**src/rtl/mem_stage_pkg.sv**
```systemverilog
// Shared definitions for the MEM-stage controller of the LEGv8 pipeline.
// Provides the access-FSM state encoding and default widths.
package mem_stage_pkg;

  localparam int DEF_DATA_W  = 64;
  localparam int DEF_REG_W   = 5;
  localparam int DEF_TIMEOUT = 255;

  // IDLE     : ready to accept the instruction leaving EX/MEM
  // REQ      : data-memory request presented, waiting for ready
  // WAIT_RSP : load request accepted, waiting for read data
  typedef enum logic [1:0] {
    IDLE     = 2'd0,
    REQ      = 2'd1,
    WAIT_RSP = 2'd2
  } state_e;

endpackage

```
**src/rtl/mem_timeout_cnt.sv**
```systemverilog
// Access watchdog for the MEM stage.
// Counts cycles while en_i is high; clr_i has priority and zeroes the count.
// expired_o is high in the cycle that would be the TIMEOUT-th counted cycle,
// so the owner can abort on that same edge.
//   clk, rst_n : clock, asynchronous active-low reset
//   clr_i      : clear count
//   en_i       : count this cycle
//   expired_o  : this enabled cycle is the TIMEOUT-th one
module mem_timeout_cnt #(
  parameter int TIMEOUT = 255
) (
  input  logic clk,
  input  logic rst_n,
  input  logic clr_i,
  input  logic en_i,
  output logic expired_o
);

  localparam int CNT_W = (TIMEOUT < 1) ? 1 : $clog2(TIMEOUT + 1);
  localparam logic [CNT_W-1:0] LAST = CNT_W'(TIMEOUT - 1);

  logic [CNT_W-1:0] cnt_q, cnt_d;

  always_comb begin
    cnt_d = cnt_q;
    if (clr_i)     cnt_d = '0;
    else if (en_i) cnt_d = cnt_q + CNT_W'(1);
  end

  always_ff @(posedge clk or negedge rst_n) begin
    if (!rst_n) cnt_q <= '0;
    else        cnt_q <= cnt_d;
  end

  assign expired_o = en_i && (cnt_q == LAST);

endmodule

```
**src/rtl/mem_stage_ctrl.sv**
```systemverilog
// MEM-stage controller: consumer end of the EX/MEM pipeline register.
// Resolves branches combinationally, runs data-memory accesses over a
// valid/ready request + valid response handshake, stalls upstream while an
// access is outstanding, and delivers registered WB fields toward MEM/WB.
//   ex_valid, isZeroBranch, isUnconBranch, memRead, memwrite, regwrite,
//   mem2reg, shifted_PC, alu_zero, alu_result, write_data_mem, write_reg
//                         : fields leaving EX/MEM
//   dm_req_* / dm_rsp_*   : data-memory request / response channels
//   stall                 : hold IF/ID/EX and EX/MEM
//   pc_src, branch_target, flush : branch redirect
//   wb_*                  : registered WB-stage fields, wb_valid is a 1-cycle pulse
//   mem_timeout           : sticky flag, an access was aborted by the watchdog
module mem_stage_ctrl
  import mem_stage_pkg::*;
#(
  parameter int DATA_W  = DEF_DATA_W,
  parameter int REG_W   = DEF_REG_W,
  parameter int TIMEOUT = DEF_TIMEOUT
) (
  input  logic              clk,
  input  logic              rst_n,
  input  logic              ex_valid,
  input  logic              isZeroBranch,
  input  logic              isUnconBranch,
  input  logic              memRead,
  input  logic              memwrite,
  input  logic              regwrite,
  input  logic              mem2reg,
  input  logic [DATA_W-1:0] shifted_PC,
  input  logic              alu_zero,
  input  logic [DATA_W-1:0] alu_result,
  input  logic [DATA_W-1:0] write_data_mem,
  input  logic [REG_W-1:0]  write_reg,
  output logic              dm_req_valid,
  input  logic              dm_req_ready,
  output logic              dm_req_we,
  output logic [DATA_W-1:0] dm_req_addr,
  output logic [DATA_W-1:0] dm_req_wdata,
  input  logic              dm_rsp_valid,
  input  logic [DATA_W-1:0] dm_rsp_rdata,
  output logic              stall,
  output logic              pc_src,
  output logic [DATA_W-1:0] branch_target,
  output logic              flush,
  output logic              wb_valid,
  output logic              wb_regwrite,
  output logic              wb_mem2reg,
  output logic [DATA_W-1:0] wb_read_data,
  output logic [DATA_W-1:0] wb_alu_result,
  output logic [REG_W-1:0]  wb_write_reg,
  output logic              mem_timeout
);

  state_e              state_q;
  logic                req_valid_q, req_we_q;
  logic [DATA_W-1:0]   req_addr_q, req_wdata_q;
  // WB fields of the in-flight memory op, released on completion
  logic                pend_regwrite_q, pend_mem2reg_q;
  logic [REG_W-1:0]    pend_write_reg_q;
  logic                wb_valid_q, wb_regwrite_q, wb_mem2reg_q;
  logic [DATA_W-1:0]   wb_read_data_q, wb_alu_result_q;
  logic [REG_W-1:0]    wb_write_reg_q;
  logic                mem_timeout_q;

  logic                accept, is_mem;
  logic                fin, go_wait, abort, expired;
  logic [DATA_W-1:0]   fin_rdata;

  assign accept = ex_valid && (state_q == IDLE);
  assign is_mem = memRead || memwrite;

  // Branch resolution is independent of any memory flags on the same op
  assign pc_src        = accept && (isUnconBranch || (isZeroBranch && alu_zero));
  assign flush         = pc_src;
  assign branch_target = shifted_PC;

  assign stall = (state_q != IDLE) || (accept && is_mem);

  // Completion decode for the access in flight
  always_comb begin
    fin       = 1'b0;
    go_wait   = 1'b0;
    fin_rdata = '0;
    case (state_q)
      REQ: begin
        if (dm_req_ready) begin
          if (req_we_q) begin
            fin = 1'b1;
          end else if (dm_rsp_valid) begin
            fin       = 1'b1;
            fin_rdata = dm_rsp_rdata;
          end else begin
            go_wait = 1'b1;
          end
        end
      end
      WAIT_RSP: begin
        if (dm_rsp_valid) begin
          fin       = 1'b1;
          fin_rdata = dm_rsp_rdata;
        end
      end
      default: ;
    endcase
  end

  // A completion on the expiry edge wins over the abort
  assign abort = expired && !fin;

  mem_timeout_cnt #(
    .TIMEOUT (TIMEOUT)
  ) u_timeout (
    .clk       (clk),
    .rst_n     (rst_n),
    .clr_i     ((state_q == IDLE) || fin || abort),
    .en_i      (state_q != IDLE),
    .expired_o (expired)
  );

  always_ff @(posedge clk or negedge rst_n) begin
    if (!rst_n) begin
      state_q          <= IDLE;
      req_valid_q      <= 1'b0;
      req_we_q         <= 1'b0;
      req_addr_q       <= '0;
      req_wdata_q      <= '0;
      pend_regwrite_q  <= 1'b0;
      pend_mem2reg_q   <= 1'b0;
      pend_write_reg_q <= '0;
      wb_valid_q       <= 1'b0;
      wb_regwrite_q    <= 1'b0;
      wb_mem2reg_q     <= 1'b0;
      wb_read_data_q   <= '0;
      wb_alu_result_q  <= '0;
      wb_write_reg_q   <= '0;
      mem_timeout_q    <= 1'b0;
    end else begin
      wb_valid_q <= 1'b0;
      case (state_q)
        IDLE: begin
          if (accept && is_mem) begin
            state_q          <= REQ;
            req_valid_q      <= 1'b1;
            req_we_q         <= memwrite;
            req_addr_q       <= alu_result;
            req_wdata_q      <= write_data_mem;
            pend_regwrite_q  <= regwrite;
            pend_mem2reg_q   <= mem2reg;
            pend_write_reg_q <= write_reg;
          end else if (accept) begin
            wb_valid_q      <= 1'b1;
            wb_regwrite_q   <= regwrite;
            wb_mem2reg_q    <= mem2reg;
            wb_read_data_q  <= '0;
            wb_alu_result_q <= alu_result;
            wb_write_reg_q  <= write_reg;
          end
        end
        REQ: begin
          if (fin || abort) begin
            state_q     <= IDLE;
            req_valid_q <= 1'b0;
          end else if (go_wait) begin
            state_q     <= WAIT_RSP;
            req_valid_q <= 1'b0;
          end
        end
        WAIT_RSP: begin
          if (fin || abort) state_q <= IDLE;
        end
        default: state_q <= IDLE;
      endcase

      // Retire the memory op; an aborted access must not write the register file
      if (fin || abort) begin
        wb_valid_q      <= 1'b1;
        wb_regwrite_q   <= pend_regwrite_q && !abort;
        wb_mem2reg_q    <= pend_mem2reg_q;
        wb_read_data_q  <= fin_rdata;
        wb_alu_result_q <= req_addr_q;
        wb_write_reg_q  <= pend_write_reg_q;
      end
      if (abort) mem_timeout_q <= 1'b1;
    end
  end

  assign dm_req_valid  = req_valid_q;
  assign dm_req_we     = req_we_q;
  assign dm_req_addr   = req_addr_q;
  assign dm_req_wdata  = req_wdata_q;
  assign wb_valid      = wb_valid_q;
  assign wb_regwrite   = wb_regwrite_q;
  assign wb_mem2reg    = wb_mem2reg_q;
  assign wb_read_data  = wb_read_data_q;
  assign wb_alu_result = wb_alu_result_q;
  assign wb_write_reg  = wb_write_reg_q;
  assign mem_timeout   = mem_timeout_q;

endmodule

```
**config.mk**
```make
export PLATFORM = ihp-sg13g2
export DESIGN_NAME = mem_stage_ctrl
export DESIGN_NICKNAME = d
export VERILOG_FILES = /design/src/rtl/mem_stage_pkg.sv /design/src/rtl/mem_timeout_cnt.sv /design/src/rtl/mem_stage_ctrl.sv
export SDC_FILE = /design/constraint.sdc
export NUM_CORES = 1
export LEC_CHECK = 0
export BUFFER_PORTS_ARGS = -buffer_cell sg13g2_buf_2
export CORE_UTILIZATION = 50
export CTS_CLUSTER_DIAMETER = 120
export CTS_CLUSTER_SIZE = 5
export DETAILED_ROUTE_END_ITERATION = 16
export GPL_ROUTABILITY_DRIVEN = 0
export PLACE_DENSITY = 0.84
export SYNTH_ARGS = -nofsm -noshare
export SYNTH_HDL_FRONTEND = slang
export SYNTH_SLANG_ARGS = --single-unit
export TNS_END_PERCENT = 50
```
**constraint.sdc**
```tcl
create_clock -name clk -period 3.61 [get_ports clk]
set_clock_uncertainty 0.15 [all_clocks]
set_input_delay 0.9025 -clock clk [delete_from_list [all_inputs] [get_ports clk]]
set_output_delay 0.9025 -clock clk [all_outputs]
set_load 0.05 [all_outputs]
```
**ihp-sg13g2_excerpts/config.mk**
```make
# Excerpt of ihp-sg13g2/config.mk
# The design's config.mk overrides what is set with ?=.
export DONT_USE_CELLS += \
sg13g2_lgcp_1 \
sg13g2_sighold \
sg13g2_slgcp_1 \
sg13g2_dfrbp_2
export IO_PLACER_V ?= Metal2
export IO_PLACER_H ?= Metal3
export CORE_MARGIN ?= 17.5
export PLACE_DENSITY ?= 0.65
export MIN_ROUTING_LAYER    ?= Metal2
export MAX_ROUTING_LAYER    ?= Metal5
```
**ihp-sg13g2_excerpts/tech.lef**
```lef
# Excerpt of ihp-sg13g2/lef/sg13g2_tech.lef
LAYER Metal2
  TYPE ROUTING ;
  DIRECTION VERTICAL ;
  PITCH 0.48 ;
  WIDTH 0.20 ;
END Metal2
LAYER Metal3
  TYPE ROUTING ;
  DIRECTION HORIZONTAL ;
  PITCH 0.42 ;
  WIDTH 0.20 ;
END Metal3
LAYER Metal4
  TYPE ROUTING ;
  DIRECTION VERTICAL ;
  PITCH 0.48 ;
  WIDTH 0.20 ;
END Metal4
LAYER Metal5
  TYPE ROUTING ;
  DIRECTION HORIZONTAL ;
  PITCH 0.42 ;
  WIDTH 0.20 ;
END Metal5
# Excerpt of ihp-sg13g2/lef/sg13g2_stdcell.lef
SITE CoreSite
  CLASS CORE ;
  SIZE 0.48 BY 3.78 ;
END CoreSite
```
**ihp-sg13g2_excerpts/setRC.tcl**
```tcl
# Excerpt of ihp-sg13g2/setRC.tcl
# kohm/um and pF/um, for estimates until the routed wires are extracted.
set_layer_rc -layer Metal2 -resistance 2.53519E-03 -capacitance 1.69121E-04
set_layer_rc -layer Metal3 -resistance 1.54329E-03 -capacitance 1.82832E-04
set_layer_rc -layer Metal4 -resistance 6.31424E-04 -capacitance 1.66454E-04
set_layer_rc -layer Metal5 -resistance 6.84051E-04 -capacitance 8.57431E-05
set_wire_rc -signal -resistance 2.07259E-03 -capacitance 1.73072E-04
set_wire_rc -clock -resistance 2.48603E-03 -capacitance 1.44812E-04
```
**ihp-sg13g2_excerpts/cells.lib**
```liberty
/* Excerpt of the cell library that the flow read, with its values unchanged. It holds, for a
   selection of cell families, the type with the most total area after synthesis of run 1. It also
   covers part of the worst setup path after synthesis of run 1. Some of that path's arcs have their
   delay table, with only the index points near the path's slews and loads. The other tables are
   samples, cut to their first index points. Other cells, attributes and tables are omitted. */
/* ihp-sg13g2/lib/sg13g2_stdcell_typ_1p20V_25C.lib */
library (sg13g2_stdcell_typ_1p20V_25C) {
  delay_model : table_lookup;
  capacitive_load_unit (1,pf);
  leakage_power_unit : "1pW";
  time_unit : "1ns";
  voltage_unit : "1V";
  input_threshold_pct_fall : 50;
  input_threshold_pct_rise : 50;
  nom_temperature : 25;
  nom_voltage : 1.2;
  output_threshold_pct_fall : 50;
  output_threshold_pct_rise : 50;
  slew_lower_threshold_pct_fall : 20;
  slew_lower_threshold_pct_rise : 20;
  slew_upper_threshold_pct_fall : 80;
  slew_upper_threshold_pct_rise : 80;
  operating_conditions (sg13g2_stdcell_typ_1p20V_25C) {
    process : 1;
    temperature : 25;
    voltage : 1.2;
  }
  power_lut_template (POWER_7x7ds1) {
    variable_1 : input_transition_time;
    variable_2 : total_output_net_capacitance;
  }
  lu_table_template (TIMING_DELAY_7x7ds1) {
    variable_1 : input_net_transition;
    variable_2 : total_output_net_capacitance;
  }
  power_lut_template (passive_POWER_7x1ds1) {
    variable_1 : input_transition_time;
  }
  cell (sg13g2_buf_1) {
    area : 7.2576;
    pin (X) {
      direction : "output";
      function : "A";
      max_capacitance : 0.3;
      timing () {
        related_pin : "A";
        timing_sense : positive_unate;
        timing_type : combinational;
        cell_rise (TIMING_DELAY_7x7ds1) {
          index_1 ("0.0186, 0.0966");
          index_2 ("0.039, 0.0648, 0.108");
          values ( \
            "0.158891, 0.230819, 0.350969", \
            "0.192875, 0.26469, 0.385024" \
          );
        }
      }
    }
    pin (A) {
      direction : "input";
      capacitance : 0.00226339;
    }
  }
  cell (sg13g2_buf_2) {
    area : 9.072;
    pin (X) {
      direction : "output";
      function : "A";
      max_capacitance : 0.6;
      timing () {
        related_pin : "A";
        timing_sense : positive_unate;
        timing_type : combinational;
        cell_rise (TIMING_DELAY_7x7ds1) {
          index_1 ("0.0186, 0.0966");
          index_2 ("0.001, 0.0468");
          values ( \
            "0.0560683, 0.126202", \
            "0.0935084, 0.164723" \
          );
        }
      }
    }
    pin (A) {
      direction : "input";
      capacitance : 0.00261926;
    }
  }
  cell (sg13g2_dfrbpq_1) {
    area : 48.9888;
    cell_leakage_power : 510.516;
    pin (Q) {
      direction : "output";
      function : "IQ";
      max_capacitance : 0.3;
    }
    pin (CLK) {
      direction : "input";
      capacitance : 0.00276968;
      internal_power () {
        rise_power (passive_POWER_7x1ds1) {
          index_1 ("0.0186, 0.0966");
          values ( \
            "0.0110468, 0.0106605" \
          );
        }
      }
    }
    pin (D) {
      direction : "input";
      capacitance : 0.00141962;
    }
    pin (RESET_B) {
      direction : "input";
      capacitance : 0.00508666;
    }
    ff (IQ,IQN) {
      clear : "RESET_B'";
      clocked_on : "CLK";
      next_state : "D";
    }
  }
  cell (sg13g2_mux2_1) {
    area : 18.144;
    cell_leakage_power : 246.339;
    pin (X) {
      direction : "output";
      function : "(!S*A0)+(S*A1)";
      max_capacitance : 0.3;
      internal_power () {
        related_pin : "S";
        rise_power (POWER_7x7ds1) {
          index_1 ("0.0186, 0.0966");
          index_2 ("0.001, 0.0234, 0.039");
          values ( \
            "0.00907677, 0.00945737, 0.00948487", \
            "0.00898543, 0.00934673, 0.00940513" \
          );
        }
      }
    }
    pin (A0) {
      direction : "input";
      capacitance : 0.00278055;
    }
    pin (A1) {
      direction : "input";
      capacitance : 0.00288461;
    }
    pin (S) {
      direction : "input";
      capacitance : 0.00505031;
    }
  }
  cell (sg13g2_nand2_1) {
    area : 7.2576;
    pin (Y) {
      direction : "output";
      function : "!(A*B)";
      max_capacitance : 0.3;
      timing () {
        related_pin : "B";
        timing_sense : negative_unate;
        timing_type : combinational;
        cell_fall (TIMING_DELAY_7x7ds1) {
          index_1 ("0.174, 0.3294, 0.6408");
          index_2 ("0.0234, 0.039, 0.0648");
          values ( \
            "0.196359, 0.264002, 0.370969", \
            "0.247586, 0.323694, 0.43819", \
            "0.327295, 0.421046, 0.55329" \
          );
        }
      }
    }
    pin (A) {
      direction : "input";
      capacitance : 0.00288593;
    }
    pin (B) {
      direction : "input";
      capacitance : 0.00297812;
    }
  }
  cell (sg13g2_nand2b_1) {
    area : 9.072;
    pin (Y) {
      direction : "output";
      function : "!(!A_N*B)";
      max_capacitance : 0.3;
      timing () {
        related_pin : "A_N";
        timing_sense : positive_unate;
        timing_type : combinational;
        cell_rise (TIMING_DELAY_7x7ds1) {
          index_1 ("0.0186, 0.0966");
          index_2 ("0.001, 0.0234");
          values ( \
            "0.0520899, 0.117563", \
            "0.0854411, 0.151485" \
          );
        }
      }
    }
    pin (A_N) {
      direction : "input";
      capacitance : 0.00224218;
    }
    pin (B) {
      direction : "input";
      capacitance : 0.00302537;
    }
  }
  cell (sg13g2_nor2_1) {
    area : 7.2576;
    pin (Y) {
      direction : "output";
      function : "!(A+B)";
      max_capacitance : 0.3;
      timing () {
        related_pin : "A";
        timing_sense : negative_unate;
        timing_type : combinational;
        cell_rise (TIMING_DELAY_7x7ds1) {
          index_1 ("0.0186, 0.0966");
          index_2 ("0.001, 0.0234, 0.039");
          values ( \
            "0.0419479, 0.172917, 0.262696", \
            "0.0656106, 0.20404, 0.294121" \
          );
        }
      }
    }
    pin (A) {
      direction : "input";
      capacitance : 0.00304068;
    }
    pin (B) {
      direction : "input";
      capacitance : 0.00291906;
    }
  }
  cell (sg13g2_o21ai_1) {
    area : 9.072;
    cell_leakage_power : 126.64;
    pin (Y) {
      direction : "output";
      function : "!((A1+A2)*B1)";
      max_capacitance : 0.3;
    }
    pin (A1) {
      direction : "input";
      capacitance : 0.00337155;
    }
    pin (A2) {
      direction : "input";
      capacitance : 0.0033406;
    }
    pin (B1) {
      direction : "input";
      capacitance : 0.00320963;
    }
  }
}
```
Yosys cells after proc, flatten, opt, wreduce, memory -nomap -nowiden. Index checks and enable logic that the tools add are counted.

Flip-flop bits (word level): 284. Bits of input ports: 273. Output and inout bits: 334. Logic and storage cells: 96.

Add/sub/neg operators: 1. Equality and inequality tests: 7. Multiplexer cells: 47. Reduce and logical (&&, ||, !) cells: 25.

Operator list (number): $mux 64 (11); $pmux 64 s2 (1); $mux 1 (22); $mux 5 (4); $mux 8 (2); $reduce_bool 2->1 (5); $reduce_and 3->1 (3); $add 8x1->8 const B (1); $eq 8x8->1 const B (1); $mux 2 (4); $logic_and 1x1->1 (7); $logic_or 1x1->1 (6); $pmux 2 s3 (1); $ne 2x1->1 const B (2); $pmux 1 s2 (2); $ne 3x3->1 const B (1); $eq 2x1->1 const B (1); $eq 2x2->1 const B (1); $logic_not 1->1 (2); $logic_not 2->1 (1); $ne 2x2->1 const B (1); $reduce_and 2->1 (1).

Depth between registers and ports, before layout. Gate-level depths: netlist of run 1.

Word-level depth: 9. Gate-level depth with buffers: 9. Mapped depth without buffers: 5.

Cells and area by module. From an unflattened synthesis of run 1, not the netlist that was laid out.

Cells, all modules: 937. Area, all modules: 22600.1 µm².

Modules (own cells, without submodules): mem_stage_ctrl (instances 1, cells an instance 899, area an instance 21905.2 µm², sequential area each 13520.9 µm²); mem_timeout_cnt (instances 1, cells an instance 38, area an instance 694.9 µm², sequential area each 391.9 µm²).

Least setup slack after synthesis of run 1. OpenSTA, ideal clock, no wires.

Kind: input to output. Start point: input memRead. End point: output stall. Data arrival time: 1.689 ns. Path slack: 0.868 ns. Stages: 5. Cell sequence: nor2_1 > nand2b_1 > buf_2 > buf_1 > nand2_1.

Longest elaborated chain between the ends: 3.

RTL lines: start, declared (RTL line mem_stage_ctrl.sv:25) `input logic memRead,`; $logic_or 1x1->1 (RTL line mem_stage_ctrl.sv:70) `assign is_mem = memRead || memwrite;`; $logic_and 1x1->1 (RTL line mem_stage_ctrl.sv:77) `assign stall = (state_q != IDLE) || (accept && is_mem);`; $logic_or 1x1->1 (RTL line mem_stage_ctrl.sv:77); end, declared (RTL line mem_stage_ctrl.sv:41) `output logic stall,`.

No other way between the ends.

Worst setup path after layout of run 1.
Start point: input ex_valid. End point: output stall.

Longest elaborated chain between the ends: 3.

RTL lines: start, declared (RTL line mem_stage_ctrl.sv:22) `input logic ex_valid,`; $logic_and 1x1->1 (RTL line mem_stage_ctrl.sv:69) `assign accept = ex_valid && (state_q == IDLE);`; $logic_and 1x1->1 (RTL line mem_stage_ctrl.sv:77); $logic_or 1x1->1 (RTL line mem_stage_ctrl.sv:77).

No other way between the ends.

Cells and area after synthesis of run 1, for the excerpt's cell types.
Cells by type: dfrbpq_1 (number 284, total area 13912.8 µm²); mux2_1 (number 273, total area 4953.3 µm²); o21ai_1 (number 67, total area 607.8 µm²); buf_1 (number 81, total area 587.9 µm²); nand2_1 (number 72, total area 522.5 µm²); nor2_1 (number 13, total area 94.3 µm²); buf_2 (number 6, total area 54.4 µm²); nand2b_1 (number 6, total area 54.4 µm²); types not in the excerpt (22) (number 126, total area 1562.2 µm²); total (number 928, total area 22349.7 µm²).

Slew, load and delay along the worst setup path after synthesis of run 1. OpenSTA, ideal clock, no wires.

Kind: input to output. Arrival at the input port: 0.9025 ns.

Arc by arc: nor2_1 (pins A -> Y, transitions fall -> rise, input transition 0.0000 ns, fanout 2, load capacitance 0.0080 pF, cell delay 0.0768 ns, output arrival 0.9793 ns); nand2b_1 (pins A_N -> Y, transitions rise -> rise, input transition 0.0820 ns, fanout 1, load capacitance 0.0027 pF, cell delay 0.0841 ns, output arrival 1.0634 ns); buf_2 (pins A -> X, transitions rise -> rise, input transition 0.0294 ns, fanout 10, load capacitance 0.0313 pF, cell delay 0.1078 ns, output arrival 1.1712 ns); buf_1 (pins A -> X, transitions rise -> rise, input transition 0.0742 ns, fanout 10, load capacitance 0.0454 pF, cell delay 0.2009 ns, output arrival 1.3721 ns); nand2_1 (pins B -> Y, transitions rise -> fall, input transition 0.1925 ns, fanout 1, load capacitance 0.0500 pF, cell delay 0.3171 ns, output arrival 1.6892 ns).

Data arrival time: 1.6892 ns. Required time: 2.5575 ns. Path slack: 0.8683 ns.

==> flow_metrics.tcl, run 1 <==
set metrics [dict create \
    first_pass_iters 4 \
    critPathRequiredTime_ns 2.56 \
    leakage_uw 1.18 \
    synth_top_area_share_pct 62.3 \
    fin_crit_ns 2.57 \
    syn-num-nets 1201 \
    synth_comb_area_leader "multiplexers" \
    maxCapViolations 0 \
    grt_pass1_wl_mm 81.2 \
    grt_pass1_vias 9730 \
    switching_share_pct 32.7 \
    status "complete, but fails checks" \
    combPwrFrac_pct 34.4 \
    fp.dieW_um 246 \
    hold_path_class "reg -> reg" \
    rows 55 \
    cp_common_cell "buf_2" \
    synth_cell_types 30 \
    cts_resized 0 \
    report.final.slew_viol_count 0 \
    rsz0062_at_grt "no" \
    switchingPower_uw 5720 \
    nets 1765 \
    ys_seq_area_share_pct 62.3 \
    fin_crit_sh_pct 71.3 \
    routed-via-count 8884 \
    seqPwrFrac_pct 40.2 \
    worstSetupPathType "in -> out" \
    chipHeight_um 246 \
    crit_slowest_cell "nand2b_1" \
    crit_fanout 6 \
    setup_viol 0 \
    routed_via_density 5.93 \
    yosysMostFrequentCell "dfrbpq_1" \
    postCtsSetupBuffers 0 \
    grt_max_degree 17 \
    tightest_slew_ns 0.300 \
    violations "fanout limit" \
    syn_inst 928 \
    initial_core_util_pct 51.0 \
    worstPathArrival_ns 1.52 \
    synthTopCellsByArea "dfrbpq_1, mux2_1, o21ai_1, buf_1, nand2_1" \
    synthMuxAreaShare_pct 22.3 \
    timing.fmax_mhz 388 \
    antenna_found_initial 0 \
    synth_flop_cell "dfrbpq_1" \
    synthToLayoutAreaGrowth_pct 33.4 \
    internal_power_uw 11800 \
    path_buf_inv 2 \
    relSlewSlack_pct 88.0 \
    antenna_left 0 \
    root_buffer "buf_8" \
    taps 0 \
    synth.cell_area_mm2 0.0223 \
    cpPeakStageDelay_ns 0.21 \
    finalSetupTns_ns 0 \
    routed_wirelength_mm 55.7 \
    hpwl_mm 43.0 \
    yosys_warnings 1 \
    cts_tree "done" \
    crit_path_end_kind "output pin" \
    start_kind "input pin" \
    clock-sinks 284 \
    port_buffers 478 \
    avgSynthCellArea_um2 24.1 \
    cts_buffers 74 \
    clockPowerShare_pct 25.4 \
    h-tree-depth 4 \
    drt_iter0_markers 514 \
    cts_hold_buf 0 \
    synth_simple_gate_area_share_pct 3.76 \
    clock_latency_ns 0.38 \
    pre_cts_ws_ns 0.945 \
    synth_common_cells "dfrbpq_1, mux2_1, buf_1" \
    diodes 0 \
    dieArea_mm2 0.0607 \
    clk_pin_slew_ns 0.02 \
    coreArea_mm2 0.0438 \
    cp_top_family "simple AND/OR/NAND/NOR gates" \
    power_density_mw_per_mm2 586 \
    yosys.area.top_type "dfrbpq_1" \
    ios 607 \
    synth_compound_area_share_pct 3.19 \
    overflow 0 \
    crit_chain "buf_2 -> and2_1 -> nand2b_1 -> nand2_1 -> buf_2" \
    clockBufferDepth 3 \
    synth_xor_area_share_pct 0.455 \
    drcViolationCount 0 \
    fin_ws_ns 1.04 \
    ir_worst_vdd_mv 5.37 \
    grt_usage_pct 11.8 \
    drv_fanout 1 \
    wire_per_inst_um 37.2 \
    synth-seq-cells 284 \
    drive_above_1_share_pct 38.2 \
    hold_violations 0 \
]
-- per-layer routing --
metal	track usage [%]	wire length (µm)	vias to the layer above	share of wire, %
Metal2	28.0	28100	4282	50
Metal4	0.100	996	2	1.8
Metal1	-	-	4439	-
Metal3	20.0	26600	161	48
Metal5	0	7	-	0.013
-- per-stage QoR --
step	total power [µW]	util (%)	instances	cell area (µm²)	hold WS (ns)
floorplan	11500	-	928	22300	0.114
global placement	12800	59.7	1416	26200	0.124
detailed placement	13000	59.7	1416	26200	0.127
CTS	17500	68.1	1498	29800	0.134
global route	18000	68.1	1498	29800	0.154
finish	17500	68.1	1498	29800	0.137
-- power groups by stage --
stage / clock network, µW / registers (µW) / logic (µW)
2_1_floorplan: 0 / 9210 / 2250
3_3_place_gp: 0 / 6960 / 5880
3_5_place_dp: 0 / 7020 / 5960
4_1_cts: 4450 / 7020 / 6030
5_1_grt: 4590 / 7140 / 6280
6_report: 4440 / 7020 / 6010
-- area by class of cell --
class	count	area [µm²]
Fill cell	1775	14000
Sequential cell	284	13900
Multi-Input combinational cell	463	6650
Timing Repair Buffer	600	5230
Clock buffer	81	3650
Inverter	69	376
Clock inverter	1	5.44
-- final timing paths --
kind | startpoint | to | slack (ns) | cells past startpoint
max in group asynchronous | rst_n | wb_read_data[27]$_DFFE_PN0P_ | 1.71 | 5
min in group asynchronous | rst_n | dm_req_addr[19]$_DFFE_PN0P_ | 0.66 | 1
max reg2reg | u_timeout.cnt_q[1]$_DFF_PN0_ | wb_read_data[38]$_DFFE_PN0P_ | 1.55 | 9
max | ex_valid | stall | 1.04 | 5
min | pend_regwrite_q$_DFFE_PN0P_ | pend_regwrite_q$_DFFE_PN0P_ | 0.14 | 2
min reg2reg | pend_regwrite_q$_DFFE_PN0P_ | pend_regwrite_q$_DFFE_PN0P_ | 0.14 | 2
-- worst min-delay path: cells and delay by family (launching register included) --
family,cells,cell delay (ns)
AO/OA/AOI/OAI,1,0.04
flip-flops,1,0.17
AND/OR/NAND/NOR,1,0.04
-- cell families (layout without fill, tap and decap cells) --
| family | Yosys count | count (layout) |
|---|---|---|
| compound gates | 76 | 76 |
| xor+xnor | 7 | 7 |
| buf+inv | 181 | 751 |
| flops | 284 | 284 |
| mux | 275 | 275 |
| simple gates | 105 | 105 |
-- layout by cell type, fill, tap and decap left out, types with 2 or more instances in the layout --
| master | Yosys | layout |
|---|---|---|
| a21oi_1 | 3 | 3 |
| mux2_2 | 2 | 2 |
| xnor2_1 | 2 | 2 |
| dfrbpq_1 | 284 | 284 |
| buf_2 | 6 | 482 |
| buf_1 | 81 | 118 |
| nand2_1 | 72 | 72 |
| nor2_2 | 2 | 2 |
| nand4_1 | 2 | 2 |
| inv_1 | 69 | 70 |
| o21ai_1 | 67 | 67 |
| a21oi_2 | 2 | 2 |
| mux2_1 | 273 | 273 |
| buf_16 | 10 | 80 |
| a21o_1 | 3 | 3 |
| nor2_1 | 13 | 13 |
| nand3_1 | 2 | 2 |
| xor2_1 | 5 | 5 |
| nand2b_1 | 6 | 6 |
(Power assumes the default switching activity.)
==> run 2: changes to the inputs <==
--- a/config.mk
+++ b/config.mk
@@ -6,12 +6,12 @@
 export NUM_CORES = 1
 export LEC_CHECK = 0
 export BUFFER_PORTS_ARGS = -buffer_cell sg13g2_buf_2
-export CORE_UTILIZATION = 50
+export CORE_UTILIZATION = 49
 export CTS_CLUSTER_DIAMETER = 120
 export CTS_CLUSTER_SIZE = 5
 export DETAILED_ROUTE_END_ITERATION = 16
 export GPL_ROUTABILITY_DRIVEN = 0
-export PLACE_DENSITY = 0.84
+export PLACE_DENSITY = 0.83
 export SYNTH_ARGS = -nofsm -noshare
 export SYNTH_HDL_FRONTEND = slang
 export SYNTH_SLANG_ARGS = --single-unit
==> constraint.sdc (replaced) <==
create_clock -name clk -period 2.6 [get_ports clk]
set_clock_uncertainty 0.15 [all_clocks]
set_input_delay 0.65 -clock clk [delete_from_list [all_inputs] [get_ports clk]]
set_output_delay 0.65 -clock clk [all_outputs]
set_load 0.05 [all_outputs]
==> flow_metrics.tcl, run 2 (synthesis results as in run 1) <==
set metrics [dict create \
    status "complete, but fails checks" \
    violations "fanout limit" \
    routed_wirelength_mm 56.0 \
    overflow 0 \
    fin_crit_sh_pct 80.6 \
    rsz0062_at_grt "no" \
    h-tree-depth 4 \
    critPathRequiredTime_ns 1.80 \
    cts_resized 0 \
    antenna_left 0 \
    grt_pass1_vias 10100 \
    root_buffer "buf_8" \
    worstSetupPathType "reg -> out" \
    crit_chain "nor2_2 -> and2_1 -> nand2b_1 -> nand2_1 -> buf_2" \
    grt_pass1_wl_mm 80.7 \
    cp_top_family "simple AND/OR/NAND/NOR gates" \
    setup_viol 0 \
    cts_tree "done" \
    cts_buffers 74 \
    hold_path_class "reg -> reg" \
    fin_ws_ns 0.505 \
    hpwl_mm 43.1 \
    maxCapViolations 0 \
    path_buf_inv 1 \
    clock-sinks 284 \
    wl_metal4_mm 1.19 \
    final_common_cell "buf_2" \
    crit_fanout 5 \
    drive_above_1_share_pct 39.3 \
    design_area_mm2 0.0300 \
    grt_max_degree 17 \
    dieArea_mm2 0.0618 \
    crit_slowest_cell "dfrbpq_1" \
    taps 0 \
    postCtsSetupBuffers 0 \
    wl_metal3_mm 27.2 \
    tightest_slew_ns 0.510 \
    clockBufferDepth 3 \
    port_buffers 478 \
    relSlewSlack_pct 79.7 \
    cpPeakStageDelay_ns 0.20 \
    power_density_mw_per_mm2 811 \
    drcViolationCount 0 \
    finalSetupTns_ns 0 \
    layout_common_cells "buf_2, dfrbpq_1, mux2_1" \
    final.fill_count 1882 \
    drt_iter0_markers 536 \
    antenna_found_initial 0 \
    final_core_util_pct 66.5 \
    wire_per_inst_um 37.2 \
    initial_core_util_pct 49.5 \
    ir_worst_vdd_mv 12.3 \
    nets 1773 \
    start_kind "register" \
    crit_path_end_kind "output pin" \
    chipHeight_um 249 \
    routed-via-count 9099 \
    drv_fanout 1 \
    fp.dieW_um 249 \
    synthToLayoutAreaGrowth_pct 34.2 \
    rows 56 \
    clock_latency_ns 0.38 \
    grt_usage_pct 11.5 \
    cts_hold_buf 0 \
    fin_crit_ns 2.09 \
    pre_cts_ws_ns 0.358 \
    clk_pin_slew_ns 0.02 \
    metal2_length_mm 27.6 \
    first_pass_iters 4 \
    timing.fmax_mhz 477 \
    ios 607 \
    routed_via_density 6.04 \
    diodes 0 \
    report.final.slew_viol_count 0 \
    worstPathArrival_ns 1.29 \
    coreArea_mm2 0.0451 \
    place_area_mm2 0.0263 \
    hold_violations 0 \
    leakage_uw 1.26 \
]
-- run 2: cell types whose count changed in the layout (fill, tap and decap cells not counted), sizes merged --
| cell | previous run | this run |
|---|---|---|
| buf | 681 | 689 |
-- run 2: tightest hold or removal path, delay by kind of cell, from the launching register on --
kind | cells | cell delay [ns]
compound gates | 1 | 0.04
flops | 1 | 0.17
simple gates | 1 | 0.04
-- run 2: per-stage QoR --
step | std cells | total power (µW) | hold WS, ns
floorplan | 928 | 15900 | 0.114
CTS | 1506 | 24300 | 0.140
global placement | 1423 | 17900 | 0.125
finish | 1506 | 24300 | 0.143
global route | 1506 | 25000 | 0.161
detailed placement | 1424 | 18100 | 0.134
-- run 2: layout make-up --
cell class	instances	area, µm²	share of cell area (%)
Inverter	69	376	1.25
Timing Repair Buffer	608	5400	18.0
Clock inverter	1	5.44	0.0181
Multi-Input combinational cell	463	6650	22.2
Clock buffer	81	3650	12.2
Sequential cell	284	13900	46.4
-- run 2: report_power, final --
part           total (µW)  switching [µW]  internal, µW
logic                8430            5410          3020
clock network        6140            1660          4480
registers            9750             889          8860
total               24300            7960         16400
-- run 2: layer usage --
| metal | global-route usage, % | vias to the layer above | share of wire (%) |
|---|---|---|---|
| Metal2 | 26.5 | 4449 | 49 |
| Metal4 | 0.247 | 6 | 2.1 |
| Metal5 | 0 | - | 0.11 |
| Metal1 | - | 4442 | - |
| Metal3 | 19.9 | 202 | 48 |
-- run 2: final timing paths --
path / slack, ns / depth (start not counted) / to / from
min: 0.14 / 2 / pend_regwrite_q$_DFFE_PN0P_ / pend_regwrite_q$_DFFE_PN0P_
max reg2reg: 0.71 / 8 / wb_read_data[41]$_DFFE_PN0P_ / u_timeout.cnt_q[1]$_DFF_PN0_
min in group asynchronous: 0.53 / 2 / dm_req_addr[18]$_DFFE_PN0P_ / rst_n
max in group asynchronous: 1.17 / 5 / wb_alu_result[61]$_DFFE_PN0P_ / rst_n
min reg2reg: 0.14 / 2 / pend_regwrite_q$_DFFE_PN0P_ / pend_regwrite_q$_DFFE_PN0P_
max: 0.51 / 5 / stall / state_q[0]$_DFFE_PN0P_
==> run 3: changes to the inputs <==
==> constraint.sdc (replaced) <==
create_clock -name clk -period 2 [get_ports clk]
set_clock_uncertainty 0.15 [all_clocks]
set_input_delay 0.5 -clock clk [delete_from_list [all_inputs] [get_ports clk]]
set_output_delay 0.5 -clock clk [all_outputs]
set_load 0.05 [all_outputs]
==> flow_metrics.tcl, run 3 (synthesis results as in run 1) <==
set metrics [dict create \
    status "complete, but fails checks" \
    violations "fanout limit" \
    rsz0062_at_grt "yes" \
    tightest_slew_ns 0.255 \
    hold_path_class "in -> reg" \
    metal2_length_mm 27.6 \
    dp.cells 1428 \
    initial_core_util_pct 49.5 \
    drt_iter0_markers 544 \
    postCtsSetupBuffers 0 \
    final_common_cell "buf_2" \
    crit_path_end_kind "output pin" \
    rows 56 \
    grt_usage_pct 11.4 \
    antenna_found_initial 0 \
    crit_fanout 5 \
    layout_common_cells "buf_2, dfrbpq_1, mux2_1" \
    nets 1777 \
    h-tree-depth 4 \
    cts_tree "done" \
    cts_hold_buf 0 \
    ir_worst_vdd_mv 27.3 \
    report.final.slew_viol_count 0 \
    fin_crit_sh_pct 94.0 \
    grt_pass1_vias 9970 \
    coreArea_mm2 0.0451 \
    design_area_mm2 0.0302 \
    fin_crit_ns 1.88 \
    wire_per_inst_um 36.8 \
    chipHeight_um 249 \
    first_pass_iters 4 \
    fin_ws_ns 0.121 \
    root_buffer "buf_8" \
    start_kind "register" \
    hpwl_mm 42.9 \
    routed_wirelength_mm 55.6 \
    cts_buffers 74 \
    wl_metal3_mm 26.9 \
    switchingPower_uw 10400 \
    place_area_mm2 0.0265 \
    routed-via-count 9064 \
    wl_metal4_mm 1.14 \
    final_core_util_pct 66.9 \
    critPathRequiredTime_ns 1.35 \
    clk_pin_slew_ns 0.02 \
    grt_pass1_wl_mm 80.0 \
    final.fill_count 1859 \
    timing.fmax_mhz 532 \
    taps 0 \
    dieArea_mm2 0.0618 \
    internal_power_uw 21400 \
    seqPwrFrac_pct 39.9 \
    drcViolationCount 0 \
    diodes 0 \
    combPwrFrac_pct 35.0 \
    crit_chain "nor2_2 -> nand2_1 -> buf_1 -> nor2_1 -> buf_2" \
    finalSetupTns_ns 0 \
    drv_fanout 1 \
    synthToLayoutAreaGrowth_pct 35.0 \
    grt_max_degree 17 \
    fp.dieW_um 249 \
    worstSetupPathType "reg -> out" \
    worstPathArrival_ns 1.23 \
    port_buffers 478 \
    pre_cts_ws_ns 0.0718 \
    setup_viol 0 \
    antenna_left 0 \
    relSlewSlack_pct 89.8 \
    cpPeakStageDelay_ns 0.20 \
    drive_above_1_share_pct 40.6 \
    hold_violations 0 \
    leakage_uw 1.25 \
    ios 607 \
    clockBufferDepth 3 \
    fin_cells 1510 \
    clockPowerShare_pct 25.1 \
    power_density_mw_per_mm2 1050 \
    overflow 0 \
    maxCapViolations 0 \
    routed_via_density 6.00 \
    switching_share_pct 32.6 \
    clock_latency_ns 0.38 \
    crit_slowest_cell "dfrbpq_1" \
    clock-sinks 284 \
]
[run 3: repair_timing]
item                       in CTS  in global routing
hold endpoints to repair        0                  0
setup endpoints to repair       0                  1
resized for setup               0                  0
[run 3: worst max-delay path, delay by kind of cell (launching register included)]
family | cells | cell delay [ns]
buffers and inverters | 2 | 0.30
DFF | 1 | 0.20
and+or+nand+nor | 3 | 0.35
[run 3: layout make-up]
| cell class | instances | area (µm²) | share of cell area (%) |
|---|---|---|---|
| flip-flops and latches | 284 | 13900 | 46.1 |
| clock buffers | 81 | 3650 | 12.1 |
| multi-input cells | 463 | 6650 | 22.0 |
| clock inverters | 1 | 5.44 | 0.0180 |
| inverters | 69 | 376 | 1.24 |
| repair buffers | 612 | 5590 | 18.5 |
[run 3: path summary, 6_finish.rpt]
path	slack (ns)	endpoint	depth (start not counted)	from
worst min-delay path	0.13	wb_read_data[55]$_DFFE_PN0P_	3	dm_rsp_rdata[55]
max in group asynchronous	0.87	dm_req_addr[16]$_DFFE_PN0P_	4	rst_n
worst max register to register	0.26	wb_read_data[59]$_DFFE_PN0P_	8	u_timeout.cnt_q[1]$_DFF_PN0_
worst min register to register	0.14	pend_regwrite_q$_DFFE_PN0P_	2	pend_regwrite_q$_DFFE_PN0P_
min in group asynchronous	0.38	wb_read_data[36]$_DFFE_PN0P_	2	rst_n
worst max-delay path	0.12	pc_src	5	state_q[0]$_DFFE_PN0P_
[run 3: power by group through the flow]
stage	Combinational (µW)	Sequential [µW]	Clock, µW
after global placement	10800	12600	0
after CTS	11100	12700	8010
after detailed placement	11000	12700	0
final	11100	12700	7990
after global routing	11600	12900	8270
after floorplan	4060	16600	0
[run 3: through the flow]
stage,total power [µW],hold WS [ns]
2_1_floorplan,20700,0.114
3_3_place_gp,23400,0.133
3_5_place_dp,23700,0.137
4_1_cts,31800,0.0924
5_1_grt,32700,0.0949
6_report,31800,0.130
[run 3: routing by layer]
layer,vias up,GRT usage [%],part of all wire [%]
Metal5,-,0,0
Metal4,0,0.324,2.0
Metal3,159,19.5,48
Metal2,4432,26.4,50
Metal1,4473,-,-
